--- src/rtl/adc_capture_ctrl.sv ---
// ADC capture controller: arms on request, waits for a trigger level, then drives
// FIFO writes until the latched sample count is reached or the FIFO reports full.
module adc_capture_ctrl #(
  parameter int CNT_WIDTH = 16
) (
  input  logic                 clk_i,
  input  logic                 reset_n_i,
  input  logic                 arm_i,
  input  logic                 abort_i,
  input  logic                 trigger_i,
  input  logic                 trigger_mode_i,
  input  logic                 trigger_wait_i,
  input  logic [CNT_WIDTH-1:0] sample_count_i,
  input  logic [CNT_WIDTH-1:0] timeout_i,
  input  logic                 fifo_full_i,
  output logic                 fifo_wr_en_o,
  output logic                 armed_o,
  output logic                 capturing_o,
  output logic                 done_o,
  output logic                 timeout_o,
  output logic [CNT_WIDTH-1:0] samples_o
);

  typedef enum logic [2:0] {
    S_IDLE,
    S_WAIT_INACTIVE,
    S_ARMED,
    S_CAPTURE,
    S_DONE
  } state_t;

  state_t               state;
  logic [CNT_WIDTH-1:0] count_lat;
  logic [CNT_WIDTH-1:0] timeout_lat;
  logic [CNT_WIDTH-1:0] timeout_cnt;
  logic [CNT_WIDTH-1:0] samples_inc;
  logic                 trig_active;

  assign trig_active = (trigger_i == trigger_mode_i);
  // Free-running capture (count 0) must pin at all-ones rather than wrap.
  assign samples_inc = (&samples_o) ? samples_o : samples_o + CNT_WIDTH'(1);

  always_ff @(posedge clk_i or negedge reset_n_i) begin
    if (!reset_n_i) begin
      state        <= S_IDLE;
      count_lat    <= '0;
      timeout_lat  <= '0;
      timeout_cnt  <= '0;
      fifo_wr_en_o <= 1'b0;
      armed_o      <= 1'b0;
      capturing_o  <= 1'b0;
      done_o       <= 1'b0;
      timeout_o    <= 1'b0;
      samples_o    <= '0;
    end else if (abort_i) begin
      state        <= S_IDLE;
      fifo_wr_en_o <= 1'b0;
      armed_o      <= 1'b0;
      capturing_o  <= 1'b0;
      done_o       <= 1'b0;
    end else begin
      case (state)
        S_IDLE, S_DONE: begin
          if (arm_i) begin
            count_lat   <= sample_count_i;
            timeout_lat <= timeout_i;
            timeout_cnt <= '0;
            samples_o   <= '0;
            timeout_o   <= 1'b0;
            done_o      <= 1'b0;
            if (trigger_wait_i) begin
              state <= S_WAIT_INACTIVE;
            end else begin
              state   <= S_ARMED;
              armed_o <= 1'b1;
            end
          end
        end
        S_WAIT_INACTIVE: begin
          if (!trig_active) begin
            state   <= S_ARMED;
            armed_o <= 1'b1;
          end
        end
        S_ARMED: begin
          // Trigger is checked first so it beats a timeout landing on the same cycle.
          if (trig_active) begin
            armed_o <= 1'b0;
            if (fifo_full_i) begin
              state     <= S_DONE;
              done_o    <= 1'b1;
              samples_o <= '0;
            end else begin
              state        <= S_CAPTURE;
              capturing_o  <= 1'b1;
              fifo_wr_en_o <= 1'b1;
            end
          end else if ((timeout_lat != '0) && (timeout_cnt == timeout_lat - CNT_WIDTH'(1))) begin
            state     <= S_IDLE;
            armed_o   <= 1'b0;
            timeout_o <= 1'b1;
          end else begin
            timeout_cnt <= timeout_cnt + CNT_WIDTH'(1);
          end
        end
        S_CAPTURE: begin
          if (fifo_full_i) begin
            state        <= S_DONE;
            fifo_wr_en_o <= 1'b0;
            capturing_o  <= 1'b0;
            done_o       <= 1'b1;
          end else begin
            samples_o <= samples_inc;
            if ((count_lat != '0) && (samples_inc == count_lat)) begin
              state        <= S_DONE;
              fifo_wr_en_o <= 1'b0;
              capturing_o  <= 1'b0;
              done_o       <= 1'b1;
            end
          end
        end
        default: begin
          state        <= S_IDLE;
          fifo_wr_en_o <= 1'b0;
          armed_o      <= 1'b0;
          capturing_o  <= 1'b0;
          done_o       <= 1'b0;
        end
      endcase
    end
  end

endmodule

--- config.mk ---
export PLATFORM = asap7
export DESIGN_NAME = adc_capture_ctrl
export DESIGN_NICKNAME = d
export VERILOG_FILES = /design/src/rtl/adc_capture_ctrl.sv
export SDC_FILE = /design/constraint.sdc
export NUM_CORES = 1
export LEC_CHECK = 0
export BUFFER_PORTS_ARGS = -buffer_cell BUFx4_ASAP7_75t_R
export CORE_MARGIN = 2
export CORE_UTILIZATION = 42
export CORNER = BC
export DETAILED_ROUTE_END_ITERATION = 12
export PLACE_DENSITY = 0.59
export SLEW_MARGIN = 30
export SYNTH_ARGS = -nofsm -noshare
export SYNTH_HDL_FRONTEND = slang
export SYNTH_SLANG_ARGS = --single-unit
--- constraint.sdc ---
# times in ps, capacitances in fF
create_clock -name clk_i -period 650 [get_ports clk_i]
set_input_delay 97.5 -clock clk_i [delete_from_list [all_inputs] [get_ports clk_i]]
set_output_delay 97.5 -clock clk_i [all_outputs]
set_load 2 [all_outputs]
==> out/qor.txt <==
Result of the run: finished clean
LEAKAGE: 42.8 nW
Final Power: 0.790 mW
Share of cells above drive strength 1: 30.3%
Leading cell types by total area after synthesis: DFFASRHQNx1 (37%), AO21x1 (6.4%), NOR2x1 (4.9%)
Number of instances resized during post-cts repair: 0
Area of the multi-input gates: 39.9 sq um
Part of the power in combinational logic: 49.0%
Final critical delay including setup and external delays: 356 ps
Core region area: 165 sq um
Routability-driven placement congestion ratio: 0.563
Detailed Routing Iterations Pass 1: 4
Class of the worst hold path: reg2reg
Register bit total from synthesis: 71
Area leader, netlist: DFFASRHQNx1
Total routing resource utilization after global routing: 6.44%
Starting Density: 43.5%
Number of nets in the layout: 675
Clock tree root driver cell: BUFx4
DRT iter0 DRCs: 187
Distinct cell type count of the synthesized netlist: 40
M2 wire length: 637 um
Switching power: 0.307 mW
M4 wirelength from detailed routing: 125 um
Wire length on M3: 710 um
Count of mapped cells out of synthesis: 528
Slew Limit Headroom: 42.4%
Clock Path Buffers: 2
Antenna diode instance count: 0
Total Neg Setup Slack: 0 ps
Data arrival time at the worst-slack endpoint: 389 ps
Wire length of the first global-routing pass: 2420 um
CTS H-tree depth: 3
Average via count per standard cell: 7.10
Max Clock Freq: 2810 MHz
CTS tree: done
Layout overhead on the synthesized area: 15.3%
Crit path kind: reg2reg
Die height: 17.1 um
Half-perimeter wire length after detailed placement: 1120 um
Summed instance area of the synthesized netlist: 71.9 sq um
Max Transition Viols Final: 0
Count of input and output buffers: 60
Total power density per cell area: 9530 nW/um^2
Hold Path Cell Cnt: 1
Final core area utilization: 50.2%
Largest fanout of any net on the critical path: 17
Number of placement rows: 47
FF+latch area: 26.9 sq um
Maximum vdd ir drop: 2310 uV
Clock slew at the register clock pins of the worst setup and hold paths: 17 ps
Proportion of netlist area held by the largest area contributor: 37.4%
Fill cells: 914
Number of post-CTS setup repair buffers: 0
Hold buffers post-CTS: 0
Count of pins on the block boundary: 61
Sequential area share after synthesis: 37.4%
Die ar.: 292 sq um
Maximum Capacitance Violations: 0
Number of DRC violations after detailed routing: 0
Share of the cycle needed by the critical path after routing: 54.8%
Highest signal layer in the routed design: M5
Unrepaired setup endpoints after global routing: no
Total overflow reported by the global router: 0
Worst endpoint required time: 682 ps
Synth warnings: 1
Flop pwr share: 35.6%
Average routed wire per standard cell: 2.07 um
DR vias: 5214
Via count of the first global-routing pass: 4720
Insertion delay of the later-clocked pin in the worst-skew pair: 48 ps
Sort of element at the end of the critical path: flip-flop
Clock share of power: 15.4%
Final Hold Viols: 0
Clock buffers created by TritonCTS: 9
Clock Sink Count: 71
Measured slew at the worst slew-check pin: 184 ps
Post-route clock skew: 3.01 ps
Internal power: 0.483 mW
Largest net degree at the start of global routing: 72
Average cell area after synthesis: 0.136 sq um
Horizontal die dimension: 17.1 um
Count of antenna-violating nets left after detailed routing: 0
Setup violation total in the final timing report: 0
Detailed-route wire length: 1520 um
Type of origin of the critical path: flip-flop
FF-to-FF path depth: 9
Proportion of total power due to net switching: 38.9%
-- kinds of logic (layout without fill, tap and decap cells) --
group,after synthesis,count (layout),synth area share [%]
flops,71,71,37.4
other cells,1,71,0.0608
simple gates,183,183,23.8
xor+xnor,33,33,7.36
buf+inv,86,128,6.95
compound gates,154,154,24.4
-- layout make-up --
| type | count | share of cell area (%) |
|---|---|---|
| well taps | 94 | 3.31 |
| repair buffers | 60 | 7.39 |
| multi-input cells | 370 | 48.2 |
| tie cells | 71 | 3.75 |
| inverters | 52 | 2.74 |
| clock inverters | 2 | 0.176 |
| clock buffers | 14 | 1.99 |
| flip-flops and latches | 71 | 32.5 |
-- critical path, cell delays in order, from the launching register on --
cell and delay [ps]:
DFFASRHQNx1 55, AND4x1 49, AND5x1 34, XNOR2x2 25, AND5x1 15, OA211x2 29, AO21x1 51, OR2x2 42
OR4x1 32, OAI21x1 7
-- state kept, by name, summed over array words and instances, names as in the netlist --
signal and cells:
timeout_o 1, timeout_lat 16, state 3, timeout_cnt 16, capturing_o 1, samples_o 16, count_lat 16, armed_o 1
done_o 1
-- synthesized netlist by cell type --
master / number
TIEHIx1: 1
NAND3x1: 1
NAND2x1: 21
AO32x1: 4
AO21x2: 1
BUFx3: 4
OA31x2: 4
OA211x2: 9
OR3x1: 27
XNOR2x2: 21
BUFx2: 27
OR2x2: 13
AOI21x1: 7
AOI22x1: 3
NOR2x2: 1
DFFASRHQNx1: 71
BUFx4f: 1
NOR2x1: 40
AO211x2: 1
AND2x2: 23
OAI22x1: 11
INVx1: 52
AO221x1: 4
OA222x2: 1
OA22x2: 3
AND3x2: 1
AND5x1: 5
OA21x2: 24
AND3x1: 15
OR5x1: 2
XOR2x2: 12
OAI21x1: 26
OR4x1: 17
BUFx6f: 2
AO21x1: 53
OR3x2: 2
AO31x2: 2
AND4x1: 11
AOI221x1: 1
NOR3x1: 4
-- power by group through the flow --
stage               Sequential [mW]  Clock, mW  Combinational, mW
floorplan                     0.261          0              0.372
global route                  0.287      0.129              0.406
CTS                           0.282      0.124              0.388
finish                        0.281      0.122              0.387
detailed placement            0.285          0              0.387
global placement              0.285          0              0.385
-- worst paths after layout --
kind / slack [ps] / to / startpoint
worst max-delay path: 294 / timeout_cnt[6] / timeout_lat[1]
worst min-delay path: 39 / capturing_o / capturing_o
worst max register to register: 294 / timeout_cnt[6] / timeout_lat[1]
worst min register to register: 39 / capturing_o / capturing_o
max in group asynchronous: 533 / timeout_lat[9] / reset_n_i
min in group asynchronous: 66 / count_lat[3] / reset_n_i
-- cells in the final DEF (no fill, tap or decap), drive strengths merged --
cell type | synthesis | routed
AND2 | 23 | 23
AND3 | 16 | 16
AND4 | 11 | 11
AND5 | 5 | 5
AO21 | 54 | 54
AO211 | 1 | 1
AO221 | 4 | 4
AO31 | 2 | 2
AO32 | 4 | 4
AOI21 | 7 | 7
AOI22 | 3 | 3
AOI221 | 1 | 1
BUF | 34 | 74
DFFASRHQN | 71 | 71
INV | 52 | 54
NAND2 | 21 | 21
NAND3 | 1 | 1
NOR2 | 41 | 41
NOR3 | 4 | 4
OA21 | 24 | 24
OA211 | 9 | 9
OA22 | 3 | 3
OA222 | 1 | 1
OA31 | 4 | 4
OAI21 | 26 | 26
OAI22 | 11 | 11
OR2 | 13 | 13
OR3 | 29 | 29
OR4 | 17 | 17
OR5 | 2 | 2
TIEHI | 1 | 71
XNOR2 | 21 | 21
XOR2 | 12 | 12
-- per-stage QoR --
stage / hold WS [ps] / setup slack [ps] / instances / instance area [sq um]
after floorplan: 37.1 / 338 / 598 / 75.0
after global placement: 38.9 / 302 / 718 / 81.1
after detailed placement: 38.9 / 297 / 718 / 81.1
after CTS: 39.0 / 293 / 734 / 82.9
after global routing: 40.1 / 283 / 734 / 82.9
final: 39.2 / 294 / 734 / 82.9
-- layer usage --
| metal | up-vias | track usage [%] |
|---|---|---|
| M1 | 1978 | - |
| M2 | 2944 | 15.4 |
| M3 | 247 | 12.2 |
| M4 | 45 | 1.86 |
| M5 | 0 | 1.98 |
| M6 | 0 | 0 |
| M7 | - | 0 |
No activity file was read; power rests on OpenSTA's default activity.
